<file path="src/rtl/poly_pipe_inverse_solver_if.sv">
// Request/response bundle for poly_pipe_inverse_solver.
interface poly_pipe_inverse_solver_if #(
    parameter int WLx   = 6,
    parameter int WLa   = 2,
    parameter int WLb   = 3,
    parameter int WLc   = 4,
    parameter int WLmul = WLx + WLa,
    parameter int WLadd = ((WLmul > WLb) ? WLmul : WLb) + 1,
    parameter int WLy   = WLadd + WLc
);
    logic                  start;
    logic signed [WLy-1:0] y;
    logic signed [WLa-1:0] a;
    logic signed [WLb-1:0] b;
    logic signed [WLc-1:0] c;
    logic                  busy;
    logic                  done;
    logic signed [WLx-1:0] x;
    logic                  inexact;
    logic                  div0;
    logic                  ovf;

    modport master (
        output start, y, a, b, c,
        input  busy, done, x, inexact, div0, ovf
    );

    modport slave (
        input  start, y, a, b, c,
        output busy, done, x, inexact, div0, ovf
    );
endinterface

</file>
<file path="src/rtl/poly_pipe_inverse_solver.sv">
// Recovers x = ((y/c)-b)/a with two serial restoring divides sharing one datapath.
// Define POLY_INV_SAT_EN to saturate x on overflow instead of wrapping.
module poly_pipe_inverse_solver #(
    parameter int WLx   = 6,
    parameter int WLa   = 2,
    parameter int WLb   = 3,
    parameter int WLc   = 4,
    parameter int WLmul = WLx + WLa,
    parameter int WLadd = ((WLmul > WLb) ? WLmul : WLb) + 1,
    parameter int WLy   = WLadd + WLc
) (
    input logic clk,
    input logic rst,
    poly_pipe_inverse_solver_if.slave bus
);
    localparam int QW = WLy + 1;
    localparam int DW = (WLc > WLa) ? WLc : WLa;
    localparam int CW = $clog2(WLy + 2);
    localparam logic signed [QW:0] XMAX = (QW + 1)'(2 ** (WLx - 1) - 1);
    localparam logic signed [QW:0] XMIN = (QW + 1)'(-(2 ** (WLx - 1)));

    typedef enum logic [2:0] {IDLE, DIV1, SUB, DIV2, FIN} state_t;

    state_t state, nxt;

    logic                  ysn;
    logic signed [WLa-1:0] ar;
    logic signed [WLb-1:0] br;
    logic signed [WLc-1:0] cr;
    logic [QW-1:0]         qr;
    logic [DW-1:0]         r;
    logic [CW-1:0]         cnt;
    logic                  neg2;

    logic                  done_q, inexact_q, div0_q, ovf_q;
    logic signed [WLx-1:0] x_q;

    logic                  ld, step, sub_en, fin_en;
    logic                  zero_div;
    logic [WLy-1:0]        mag_yin;
    logic [WLa-1:0]        mag_a;
    logic [WLc-1:0]        mag_c;
    logic [DW-1:0]         dv;
    logic [DW:0]           rsh;
    logic                  take;
    logic [DW-1:0]         rnext;
    logic signed [QW-1:0]  q1u, q1, t;
    logic [QW-1:0]         mag_t;
    logic signed [QW:0]    q2u, q2;
    logic                  ovf_c;
    logic [WLx-1:0]        xval;

    assign zero_div = (bus.a == '0) || (bus.c == '0);
    assign mag_yin  = bus.y[WLy-1] ? -bus.y : bus.y;
    assign mag_a    = ar[WLa-1] ? -ar : ar;
    assign mag_c    = cr[WLc-1] ? -cr : cr;

    // One restoring step: shift the next dividend bit into the remainder.
    assign dv    = (state == DIV2) ? DW'(mag_a) : DW'(mag_c);
    assign rsh   = {r, qr[QW-1]};
    assign take  = rsh >= {1'b0, dv};
    assign rnext = take ? DW'(rsh - {1'b0, dv}) : rsh[DW-1:0];

    assign q1u   = $signed({1'b0, qr[WLy-1:0]});
    assign q1    = (ysn ^ cr[WLc-1]) ? -q1u : q1u;
    assign t     = q1 - {{(QW - WLb){br[WLb-1]}}, br};
    assign mag_t = t[QW-1] ? -t : t;

    assign q2u   = $signed({1'b0, qr});
    assign q2    = neg2 ? -q2u : q2u;
    assign ovf_c = (q2 > XMAX) || (q2 < XMIN);

`ifdef POLY_INV_SAT_EN
    assign xval = ovf_c ? (q2[QW] ? XMIN[WLx-1:0] : XMAX[WLx-1:0])
                        : q2[WLx-1:0];
`else
    assign xval = q2[WLx-1:0];
`endif

    always_ff @(posedge clk or posedge rst) begin
        if (rst) state <= IDLE;
        else     state <= nxt;
    end

    always_comb begin
        nxt = state;
        unique case (state)
            IDLE: if (bus.start) nxt = zero_div ? FIN : DIV1;
            DIV1: if (cnt == '0) nxt = SUB;
            SUB:  nxt = DIV2;
            DIV2: if (cnt == '0) nxt = FIN;
            FIN:  nxt = IDLE;
            default: nxt = IDLE;
        endcase
    end

    always_comb begin
        ld     = 1'b0;
        step   = 1'b0;
        sub_en = 1'b0;
        fin_en = 1'b0;
        unique case (1'b1)
            (state == IDLE): ld = bus.start;
            (state == DIV1),
            (state == DIV2): step = 1'b1;
            (state == SUB):  sub_en = 1'b1;
            (state == FIN):  fin_en = 1'b1;
            default: ;
        endcase
    end

    always_ff @(posedge clk or posedge rst) begin
        if (rst) begin
            ysn       <= 1'b0;
            ar        <= '0;
            br        <= '0;
            cr        <= '0;
            qr        <= '0;
            r         <= '0;
            cnt       <= '0;
            neg2      <= 1'b0;
            done_q    <= 1'b0;
            inexact_q <= 1'b0;
            div0_q    <= 1'b0;
            ovf_q     <= 1'b0;
            x_q       <= '0;
        end else begin
            done_q <= 1'b0;
            if (ld) begin
                ysn       <= bus.y[WLy-1];
                ar        <= bus.a;
                br        <= bus.b;
                cr        <= bus.c;
                qr        <= {mag_yin, 1'b0};
                r         <= '0;
                cnt       <= CW'(WLy - 1);
                inexact_q <= 1'b0;
                div0_q    <= zero_div;
                ovf_q     <= 1'b0;
                x_q       <= '0;
            end
            if (step) begin
                qr  <= {qr[QW-2:0], take};
                r   <= rnext;
                cnt <= cnt - CW'(1);
            end
            // DIV1 remainder is checked here before the second divide reuses r.
            if (sub_en) begin
                inexact_q <= (r != '0);
                qr        <= mag_t;
                r         <= '0;
                neg2      <= t[QW-1] ^ ar[WLa-1];
                cnt       <= CW'(WLy);
            end
            if (fin_en) begin
                done_q <= 1'b1;
                if (!div0_q) begin
                    inexact_q <= inexact_q | (r != '0);
                    ovf_q     <= ovf_c;
                    x_q       <= xval;
                end
            end
        end
    end

    assign bus.busy    = (state != IDLE);
    assign bus.done    = done_q;
    assign bus.x       = x_q;
    assign bus.inexact = inexact_q;
    assign bus.div0    = div0_q;
    assign bus.ovf     = ovf_q;
endmodule
</file>
<file path="src/flat_wrapper.sv">
// flat-port wrapper written by rule: the top's interface ports become plain ports
module poly_pipe_inverse_solver_flat 
#(
    parameter int WLx   = 6,
    parameter int WLa   = 2,
    parameter int WLb   = 3,
    parameter int WLc   = 4,
    parameter int WLmul = WLx + WLa,
    parameter int WLadd = ((WLmul > WLb) ? WLmul : WLb) + 1,
    parameter int WLy   = WLadd + WLc
)
  (clk, rst, bus_start, bus_y, bus_a, bus_b, bus_c, bus_busy, bus_done, bus_x, bus_inexact, bus_div0, bus_ovf);
  poly_pipe_inverse_solver_if #(.WLx(WLx), .WLa(WLa), .WLb(WLb), .WLc(WLc), .WLmul(WLmul), .WLadd(WLadd), .WLy(WLy)) bus_i ();
  input logic clk;
  input logic rst;
  input wire logic [$bits(bus_i.start)-1:0] bus_start;
  input wire logic [$bits(bus_i.y)-1:0] bus_y;
  input wire logic [$bits(bus_i.a)-1:0] bus_a;
  input wire logic [$bits(bus_i.b)-1:0] bus_b;
  input wire logic [$bits(bus_i.c)-1:0] bus_c;
  output wire logic [$bits(bus_i.busy)-1:0] bus_busy;
  output wire logic [$bits(bus_i.done)-1:0] bus_done;
  output wire logic [$bits(bus_i.x)-1:0] bus_x;
  output wire logic [$bits(bus_i.inexact)-1:0] bus_inexact;
  output wire logic [$bits(bus_i.div0)-1:0] bus_div0;
  output wire logic [$bits(bus_i.ovf)-1:0] bus_ovf;
  assign bus_i.start = bus_start;
  assign bus_i.y = bus_y;
  assign bus_i.a = bus_a;
  assign bus_i.b = bus_b;
  assign bus_i.c = bus_c;
  assign bus_busy = bus_i.busy;
  assign bus_done = bus_i.done;
  assign bus_x = bus_i.x;
  assign bus_inexact = bus_i.inexact;
  assign bus_div0 = bus_i.div0;
  assign bus_ovf = bus_i.ovf;
  poly_pipe_inverse_solver #(.WLx(WLx), .WLa(WLa), .WLb(WLb), .WLc(WLc), .WLmul(WLmul), .WLadd(WLadd), .WLy(WLy)) u_core (.clk(clk), .rst(rst), .bus(bus_i));
endmodule
</file>
<file path="config.mk">
export PLATFORM = asap7
export DESIGN_NAME = poly_pipe_inverse_solver_flat
export DESIGN_NICKNAME = d
export VERILOG_FILES = /design/src/rtl/poly_pipe_inverse_solver_if.sv /design/src/rtl/poly_pipe_inverse_solver.sv /design/src/flat_wrapper.sv
export SDC_FILE = /design/constraint.sdc
export NUM_CORES = 1
export LEC_CHECK = 0
export BUFFER_PORTS_ARGS = -buffer_cell BUFx2_ASAP7_75t_R
export CAP_MARGIN = 20
export CORE_ASPECT_RATIO = 0.75
export CORE_MARGIN = 1
export CORE_UTILIZATION = 56
export CORNER = WC
export DETAILED_ROUTE_END_ITERATION = 10
export PLACE_DENSITY = 0.77
export SLEW_MARGIN = 40
export SYNTH_ARGS = -nofsm -noshare
export SYNTH_HDL_FRONTEND = slang
export SYNTH_SLANG_ARGS = --single-unit
</file>
<file path="constraint.sdc">
# times in ps, capacitances in fF
create_clock -name clk -period 890 [get_ports clk]
set_clock_uncertainty 5 [all_clocks]
set_input_delay 222.5 -clock clk [delete_from_list [all_inputs] [get_ports clk]]
set_output_delay 222.5 -clock clk [all_outputs]
set_load 5 [all_outputs]
</file>
==> results of run 1 <==
-- stage by stage --
stage | TNS (ps) | worst slack, ps | util, %
after floorplan | -12.4 | -7.80 | -
after global placement | 0 | 25.1 | 61.1
after detailed placement | 0 | 8.05 | 62.1
after CTS | 0 | 0.203 | 62.8
after global routing | -3.27 | -3.27 | 63.3
final | 0 | 23.8 | 63.3
-- metal layers --
metal  track usage (%)  vias to the layer above
M1                   -                     2120
M6                   0                        0
M4                2.24                       38
M5                1.28                        0
M3                20.1                      458
M2                28.6                     3143
M7                   0                        -
-- worst max-delay path by stage --
stage,slack (ps),end,cells after the start
detailed placement,8,u_core.qr[11],15
global placement,25,u_core.qr[11],15
finish,24,u_core.qr[13],15
floorplan,-8,u_core.qr[11],17
global route,-3,u_core.qr[11],15
CTS,0.2,u_core.qr[11],15
-- cell families (layout without fill, tap and decap cells) --
| family | count (synthesis) | in the layout | share of synthesized area (%) |
|---|---|---|---|
| AND/OR/NAND/NOR | 200 | 200 | 25.8 |
| AO/OA/AOI/OAI | 164 | 164 | 28.0 |
| buffers and inverters | 91 | 124 | 7.70 |
| XOR/XNOR | 63 | 63 | 13.7 |
| flip-flops | 46 | 46 | 23.4 |
| adder cells (fa/ha/maj) | 5 | 5 | 1.27 |
| other | 1 | 46 | 0.0588 |
-- cell usage in the layout, fill, tap and decap left out, types with 24 or more instances in the layout --
cell,count
OA21x2,35
AO21x1,37
AND2x2,29
INVx1,43
NOR2x1,24
XNOR2x2,50
OR3x1,24
BUFx2,56
TIEHIx1,46
NAND2x1,32
DFFASRHQNx1,46
-- state kept, by name (all words and copies together) (netlist names), 2 cells and up --
register	cells
u_core.br	3
u_core.state	3
u_core.r	4
u_core.qr	14
u_core.ar	2
u_core.cr	4
u_core.bus.x	6
u_core.cnt	4
-- timing repair --
action	in CTS	in global routing
endpoints found under the setup margin	0	6
setup buffers	0	3
hold buffers	0	0
endpoints found under the hold margin	0	0
-- critical path: stages (launching register included) --
cell and delay, ps:
DFFASRHQNx1 107, XNOR2x2 69, NOR2x2 16, XNOR2x2 60, FAx1 46, INVx1 38
FAx1 64, INVx1 26, OR3x1 53, OR3x1 57, AO21x1 46, AOI211x1 50
AND3x1 56, AND4x1 48, AND5x1 61, OA21x2 35
-- Yosys cell counts, drive strengths merged, types with 16 or more instances --
cell type	n
INV	44
OR3	24
NOR2	25
AND3	22
AO32	16
AND2	29
AO21	37
XNOR2	56
OR2	20
DFFASRHQN	46
NAND2	32
OA21	35
BUF	47
-- cell type report --
cell class | instances | area share [%]
Tie cell | 46 | 2.46
Clock buffer | 6 | 0.874
Clock inverter | 2 | 0.232
Multi-Input combinational cell | 432 | 62.7
Sequential cell | 46 | 21.3
Tap cell | 72 | 2.57
Timing Repair Buffer | 72 | 7.42
Inverter | 44 | 2.37
==> metrics.txt, run 1 <==
core area around 130 um^2; kind of critical path reg -> reg; chip height ~12 um; R2R cell count 15; IO Count 36; fill count 675; r2r startpoint u_core.ysn; DR vias ~5800; drt pass-1 iters 4; Fin. Hold Viols 0; critical path launch point u_core.ysn; Final setup viols 0; post-synthesis async set-or-reset flop share 100%; dpl cell area 80.2 um^2; Hold Path Stages 1; hold path start u_core.bus.x[5]; clk root buf BUFx4; TritonCTS clock tree done; max-slew violations 0; Post-CTS Resized 0; placed instance count slightly above 700; WP data required 944 ps; Final ANT Viol Nets 0; FF+latch count, synth 46; Max Cap Viol 0; Top Layer Used M5; register area share after synthesis between 20% and 30%; area of the multi-input gates approximately 50 um^2; final instance area 81.8 um^2; die width around 15 um; Remaining Overflow, GRT 0; CTS Sinks 46; Vias per Instance roughly 8.0; WL final 1610 um; TritonCTS Buffers 5; fmax around 1200 MHz; Clk Latency, worst-skew pair ~87 ps; synth unique cells 43; post-route insts no fill 720; hold_ws between 70 and 80 ps; critical path peak fanout 4; WL M4 roughly 220 um; largest net degree at the start of global routing just over 40; Worst-Margin Slew approximately 180 ps; Register Area about 17 um^2; num rows 36; reg2reg setup slack between 20 and 25 ps; DRC errors left 0; Reg clk slew, reported paths roughly 43 ps; largest area contributor in the netlist DFFASRHQNx1; Iter 0 DRT Violations 142; Max H-tree Level 2; CTS max path bufs 2; Die ar. about 180 um^2; Hold Path Sink u_core.bus.x[5]; critical path endpoint category flip-flop; vias in the first global route 4982; yosys warns 1; GP Congestion 0.582; crit path time final 866 ps; status finished clean; # port buffers 35; Layout area overhead 9.81%; share of post-route cells with drive strength above 1 approximately 39%; Hold WC Path Type reg -> reg; ANT cells 0; crit path DAT 920 ps; WL M2 ~600 um; Synth Flop Type DFFASRHQNx1; synth top area cells DFFASRHQNx1 23%, XNOR2x2 11%, OA21x2 4.8%; synthesized area per cell between 0.1 and 0.15 um^2; fin crit share 97.3%; first-pass GRT wire length around 2500 um; Slew HR roughly 43%; DP HPWL 1270 um; nets around 680; Reg-to-Reg End u_core.qr[13]; Startpoint Class flip-flop; initial core utilization approximately 58%; Synth Instances 570; WL M3 around 760 um; synthesized area about 74 um^2; top-area cell type share of the netlist area roughly a quarter; gr usage total about a tenth; WL per Instance 2.24 um
Power of run 1 is left out: the tool's default activity adds up to more than one toggle a clock period on the data nets, which glitch-free logic cannot reach.
==> run 2, diff against run 1 <==
--- a/config.mk
+++ b/config.mk
@@ -9,10 +9,10 @@
 export CAP_MARGIN = 20
 export CORE_ASPECT_RATIO = 0.75
 export CORE_MARGIN = 1
-export CORE_UTILIZATION = 56
+export CORE_UTILIZATION = 45
 export CORNER = WC
 export DETAILED_ROUTE_END_ITERATION = 10
-export PLACE_DENSITY = 0.77
+export PLACE_DENSITY = 0.64
 export SLEW_MARGIN = 40
 export SYNTH_ARGS = -nofsm -noshare
 export SYNTH_HDL_FRONTEND = slang
==> metrics.txt, run 2 (synthesized netlist as in run 1, its figures left out) <==
final core occ 50.8% (was 63.3%); dpl cell area 79.6 um^2 (was 80.2 um^2); post-route insts no fill 720 (unchanged); Reg-to-Reg End u_core.qr[11] (was u_core.qr[13]); DRC errors left 0 (unchanged); # port buffers 35 (unchanged); CTS max path bufs 2 (unchanged); Post-CTS Resized 0 (unchanged); largest net degree at the start of global routing 41 (unchanged); Startpoint Class flip-flop (unchanged); chip height 13.1 um (was 12.0 um); nets 668 (was 676); TritonCTS clock tree done (unchanged); Most common cell on crit path XNOR2x2; Hold WC Path Type reg -> reg (unchanged); GP Congestion 0.584 (was 0.582); fin crit share 96.4% (was 97.3%); Die ar. 221 um^2 (was 184 um^2); WL M3 757 um (was 758 um); min setup slack post-route 32.3 ps (was 23.8 ps); status finished clean (unchanged); Vias per Instance 7.93 (was 8.00); WP data required 938 ps (was 944 ps); Top reg by flops u_core.qr (unchanged); Max H-tree Level 2 (unchanged); Final setup viols 0 (unchanged); Slew HR 42.9% (was 43.3%); RSZ-0062 raised after global routing no; Hold Path Sink u_core.bus.x[3] (was u_core.bus.x[5]); Layout area overhead 9.01% (was 9.81%); Max stage delay on crit path 99 ps (was 107 ps); Slowest cell on crit path DFFASRHQNx1 (unchanged); kind of critical path reg -> reg (unchanged); number of flip-flops in the largest register 14 (unchanged); Final ANT Viol Nets 0 (unchanged); WL per Instance 2.32 um (was 2.24 um); WL M2 720 um (was 607 um); critical path endpoint category flip-flop (unchanged); first-pass GRT wire length 2630 um (was 2550 um); reg2reg setup slack 32 ps (was 24 ps); Top Layer Used M5 (unchanged); Worst-Margin Slew 183 ps (was 181 ps); Iter 0 DRT Violations 114 (was 142); r2r startpoint u_core.cr[3] (was u_core.ysn); gr usage total 9.01% (was 10.7%); WL M4 167 um (was 222 um); Fin. Hold Viols 0 (unchanged); core area 160 um^2 (was 129 um^2); crit path DAT 906 ps (was 920 ps); Hold Path Stages 1 (unchanged); fmax 1170 MHz (was 1150 MHz); share of post-route cells with drive strength above 1 38.6% (was 39.2%); IO Count 36 (unchanged); worst path cell trace XNOR2x2, NOR2x2, XNOR2x2, FAx1, INVx1, FAx1, INVx1, OR3x1, OR3x1, AO21x1, AOI211x1, AND5x1, AO21x1, XNOR2x2, AOI221x1 (was XNOR2x2, NOR2x2, XNOR2x2, FAx1, INVx1, FAx1, INVx1, OR3x1, OR3x1, AO21x1, AOI211x1, AND3x1, AND4x1, AND5x1, OA21x2); num rows 40 (was 36); hold path start u_core.bus.x[3] (was u_core.bus.x[5]); worst slack at placement 34.4 ps (was 8.05 ps); DR vias 5711 (was 5759); Reg clk slew, reported paths 46 ps (was 43 ps); clk root buf BUFx4 (unchanged); WL final 1670 um (was 1610 um); critical path peak fanout 4 (unchanged); CP Buf/Inv Count 2 (unchanged); initial core utilization 46.6% (was 57.7%); CTS Sinks 46 (unchanged); Remaining Overflow, GRT 0 (unchanged); most common cell after layout, fill and taps aside BUFx2 (unchanged); final instance area 81.2 um^2 (was 81.8 um^2); Max Cap Viol 0 (unchanged); DP HPWL 1290 um (was 1270 um); drt pass-1 iters 4 (unchanged); placed instance count 709 (was 707); Clk Latency, worst-skew pair 87 ps (about the same); ANT cells 0 (unchanged); commonest cells after routing, fill and taps aside 53 x BUFx2, 50 x XNOR2x2, 46 x DFFASRHQNx1, 46 x TIEHIx1, 42 x INVx1 (was 56 x BUFx2, 50 x XNOR2x2, 46 x DFFASRHQNx1, 46 x TIEHIx1, 43 x INVx1); TritonCTS Buffers 5 (unchanged); crit path time final 858 ps (was 866 ps); R2R cell count 15 (unchanged); vias in the first global route 5101 (was 4982); fill count 841 (was 675); die width 16.9 um (was 15.3 um); max-slew violations 0 (unchanged); Crit path max-delay family simple AND/OR/NAND/NOR gates (unchanged)
-- run 2: changes by cell type in the layout (fill, tap and decap cells not counted) --
cell / before / now
INVx4: 0 / 2
BUFx10: 1 / 0
INVx1: 43 / 42
BUFx6f: 5 / 0
INVx3: 1 / 0
BUFx2: 56 / 53
CKINVDCx5p33: 0 / 1
INVx6: 1 / 0
INVx2: 1 / 2
-- run 2: how the worst max path moves through the flow --
stage / from / to / slack, ps / cells past startpoint
3_3_place_gp: u_core.cr[3] / u_core.qr[11] / 40 / 15
6_report: u_core.cr[3] / u_core.qr[11] / 32 / 15
4_1_cts: u_core.cr[3] / u_core.qr[11] / 23 / 15
2_1_floorplan: u_core.cr[3] / u_core.qr[11] / -8 / 17
5_1_grt: u_core.cr[3] / u_core.qr[11] / 0.7 / 15
3_5_place_dp: u_core.cr[3] / u_core.qr[11] / 34 / 15
-- run 2: metrics by stage --
step	hold slack, ps	setup TNS (ps)
global placement	77.7	0
floorplan	74.7	-12.4
finish	77.3	0
global route	79.4	0
CTS	77.8	0
detailed placement	78.5	0
-- run 2: cell type report --
class	count	area, um^2	area share, %
clock inverters	3	0.496	0.611
clock buffers	5	0.510	0.629
tie cells	46	2.01	2.48
multi-input cells	432	51.3	63.2
flip-flops and latches	46	17.4	21.5
inverters	44	1.95	2.41
well taps	80	2.33	2.87
repair buffers	64	5.12	6.31
-- run 2: routing by layer --
layer	GRT usage, %	vias up
M4	1.78	32
M2	25.1	3232
M3	16.0	341
M1	-	2106
M6	0	0
M5	1.18	0
M7	0	-
-- run 2: timing repair --
action | 4_1_cts | 5_1_grt
hold buffers | 0 | 0
setup buffers | 0 | 1
setup endpoints to repair | 0 | 1
-- run 2: worst reg2reg max path: stages, from the launching register on --
cell and delay, ps:
DFFASRHQNx1 99, XNOR2x2 67, NOR2x2 16, XNOR2x2 58, FAx1 42, INVx1 38, FAx1 60, INVx1 35
OR3x1 54, OR3x1 57, AO21x1 47, AOI211x1 46, AND5x1 84, AO21x1 39, XNOR2x2 56, AOI221x1 21
Power of run 2 is left out for the same reason.
==> run 3, diff against run 2 <==
--- a/config.mk
+++ b/config.mk
@@ -7,13 +7,14 @@
 export LEC_CHECK = 0
 export BUFFER_PORTS_ARGS = -buffer_cell BUFx2_ASAP7_75t_R
 export CAP_MARGIN = 20
+export CELL_PAD_IN_SITES_DETAIL_PLACEMENT = 0
+export CELL_PAD_IN_SITES_GLOBAL_PLACEMENT = 2
 export CORE_ASPECT_RATIO = 0.75
 export CORE_MARGIN = 1
-export CORE_UTILIZATION = 45
+export CORE_UTILIZATION = 38
 export CORNER = WC
 export DETAILED_ROUTE_END_ITERATION = 10
-export PLACE_DENSITY = 0.64
-export SLEW_MARGIN = 40
+export PLACE_DENSITY = 0.78
 export SYNTH_ARGS = -nofsm -noshare
 export SYNTH_HDL_FRONTEND = slang
 export SYNTH_SLANG_ARGS = --single-unit
==> metrics.txt, run 3 (synthesized netlist as in run 1, its figures left out) <==
Reg clk slew, reported paths 42 ps (was 46 ps); vias in the first global route 4969 (was 5101); reg2reg setup slack 38 ps (was 32 ps); largest net degree at the start of global routing 41 (unchanged); R2R cell count 15 (unchanged); WL final 1740 um (was 1670 um); Worst-Margin Slew 228 ps (was 183 ps); crit path DAT 898 ps (was 906 ps); critical path launch point u_core.cr[3] (unchanged); share of post-route cells with drive strength above 1 37.7% (was 38.6%); WL per Instance 2.42 um (was 2.32 um); Die ar. 256 um^2 (was 221 um^2); initial core utilization 38.9% (was 46.6%); fin crit share 95.8% (was 96.4%); crit path time final 852 ps (was 858 ps); kind of critical path reg -> reg (unchanged); ANT cells 0 (unchanged); chip height 14.1 um (was 13.1 um); status finished clean (unchanged); number of flip-flops in the largest register 14 (unchanged); Max Cap Viol 0 (unchanged); Post-CTS Resized 0 (unchanged); Final ANT Viol Nets 0 (unchanged); GP Congestion 0.606 (was 0.584); WP data required 935 ps (was 938 ps); WL M2 781 um (was 720 um); fmax 1170 MHz (about the same); core area 191 um^2 (was 160 um^2); gr usage total 8.21% (was 9.01%); CTS Sinks 46 (unchanged); nets 660 (was 668); Reg-to-Reg End u_core.qr[11] (unchanged); TritonCTS Buffers 5 (unchanged); fill count 975 (was 841); drt pass-1 iters 4 (unchanged); Max H-tree Level 2 (unchanged); Clk Latency, worst-skew pair 85 ps (was 87 ps); Top reg by flops u_core.qr (unchanged); Vias per Instance 7.87 (was 7.93); Worst Setup EP u_core.qr[11] (unchanged); Final setup viols 0 (unchanged); DRC errors left 0 (unchanged); Layout area overhead 7.60% (was 9.01%); critical path peak fanout 4 (unchanged); RSZ-0062 raised after global routing no (unchanged); Fin. Hold Viols 0 (unchanged); die width 18.2 um (was 16.9 um); Iter 0 DRT Violations 141 (was 114); # port buffers 35 (unchanged); critical path endpoint category flip-flop (unchanged); num rows 44 (was 40); post-CTS setup buffers 0 (unchanged); DP HPWL 1340 um (was 1290 um); clk root buf BUFx4 (unchanged); CTS max path bufs 2 (unchanged); hold buffers post-CTS 0 (unchanged); Remaining Overflow, GRT 0 (unchanged); Slew HR 28.6% (was 42.9%); max-slew violations 0 (unchanged); r2r startpoint u_core.cr[3] (unchanged); final core occ 41.9% (was 50.8%); Hold WC Path Type reg -> reg (unchanged); WL M4 137 um (was 167 um); commonest cells after routing, fill and taps aside 55 x BUFx2, 50 x XNOR2x2, 46 x DFFASRHQNx1, 46 x TIEHIx1, 43 x INVx1 (was 53 x BUFx2, 50 x XNOR2x2, 46 x DFFASRHQNx1, 46 x TIEHIx1, 42 x INVx1); most common cell after layout, fill and taps aside BUFx2 (unchanged); Startpoint Class flip-flop (unchanged); IO Count 36 (unchanged); TritonCTS clock tree done (unchanged); DR vias 5667 (was 5711); WL M3 790 um (was 757 um); first-pass GRT wire length 2670 um (was 2630 um); Top Layer Used M5 (unchanged)
run 3: cell type report:
cell class	instances	area, um^2	share of cell area (%)
multi-input cells	432	51.3	64.0
well taps	88	2.57	3.20
flip-flops and latches	46	17.4	21.8
repair buffers	56	4.11	5.13
clock inverters	2	0.160	0.200
clock buffers	6	0.583	0.728
tie cells	46	2.01	2.51
inverters	44	1.94	2.42
run 3: critical path: stages, from the launching register on:
cell and delay, ps:
DFFASRHQNx1 98, XNOR2x2 67, NOR2x2 16, XNOR2x2 58, FAx1 44, INVx1 40
FAx1 60, INVx1 31, OR3x1 53, OR3x1 58, AO21x1 46, AOI211x1 46
AND5x1 83, AO21x1 36, XNOR2x2 54, AOI221x1 21
run 3: layer usage:
metal  global-route usage, %  up-vias
M7                         0        -
M6                         0        0
M5                     0.922        0
M4                      1.41       28
M3                      15.0      320
M2                      22.7     3229
M1                         -     2090
run 3: stage by stage:
stage	hold slack [ps]	instances	cell area (um^2)	setup slack, ps	TNS (ps)
after global placement	78.3	711	79.3	38.3	0
after global routing	81.4	720	80.1	1.82	0
final	77.0	720	80.1	37.6	0
after CTS	78.4	719	80.0	25.8	0
after detailed placement	79.1	711	79.3	34.9	0
after floorplan	74.7	615	76.7	-7.80	-12.4
run 3: worst min-delay path by stage:
stage / cells past startpoint / to / slack, ps / from
floorplan: 1 / u_core.bus.x[1] / 75 / u_core.bus.x[1]
global placement: 1 / u_core.bus.x[3] / 78 / u_core.bus.x[3]
detailed placement: 1 / u_core.bus.x[2] / 79 / u_core.bus.x[2]
CTS: 1 / u_core.bus.x[2] / 78 / u_core.bus.x[2]
global route: 1 / u_core.bus.x[3] / 81 / u_core.bus.x[3]
finish: 1 / u_core.bus.x[2] / 77 / u_core.bus.x[2]
Power of run 3 is left out for the same reason.
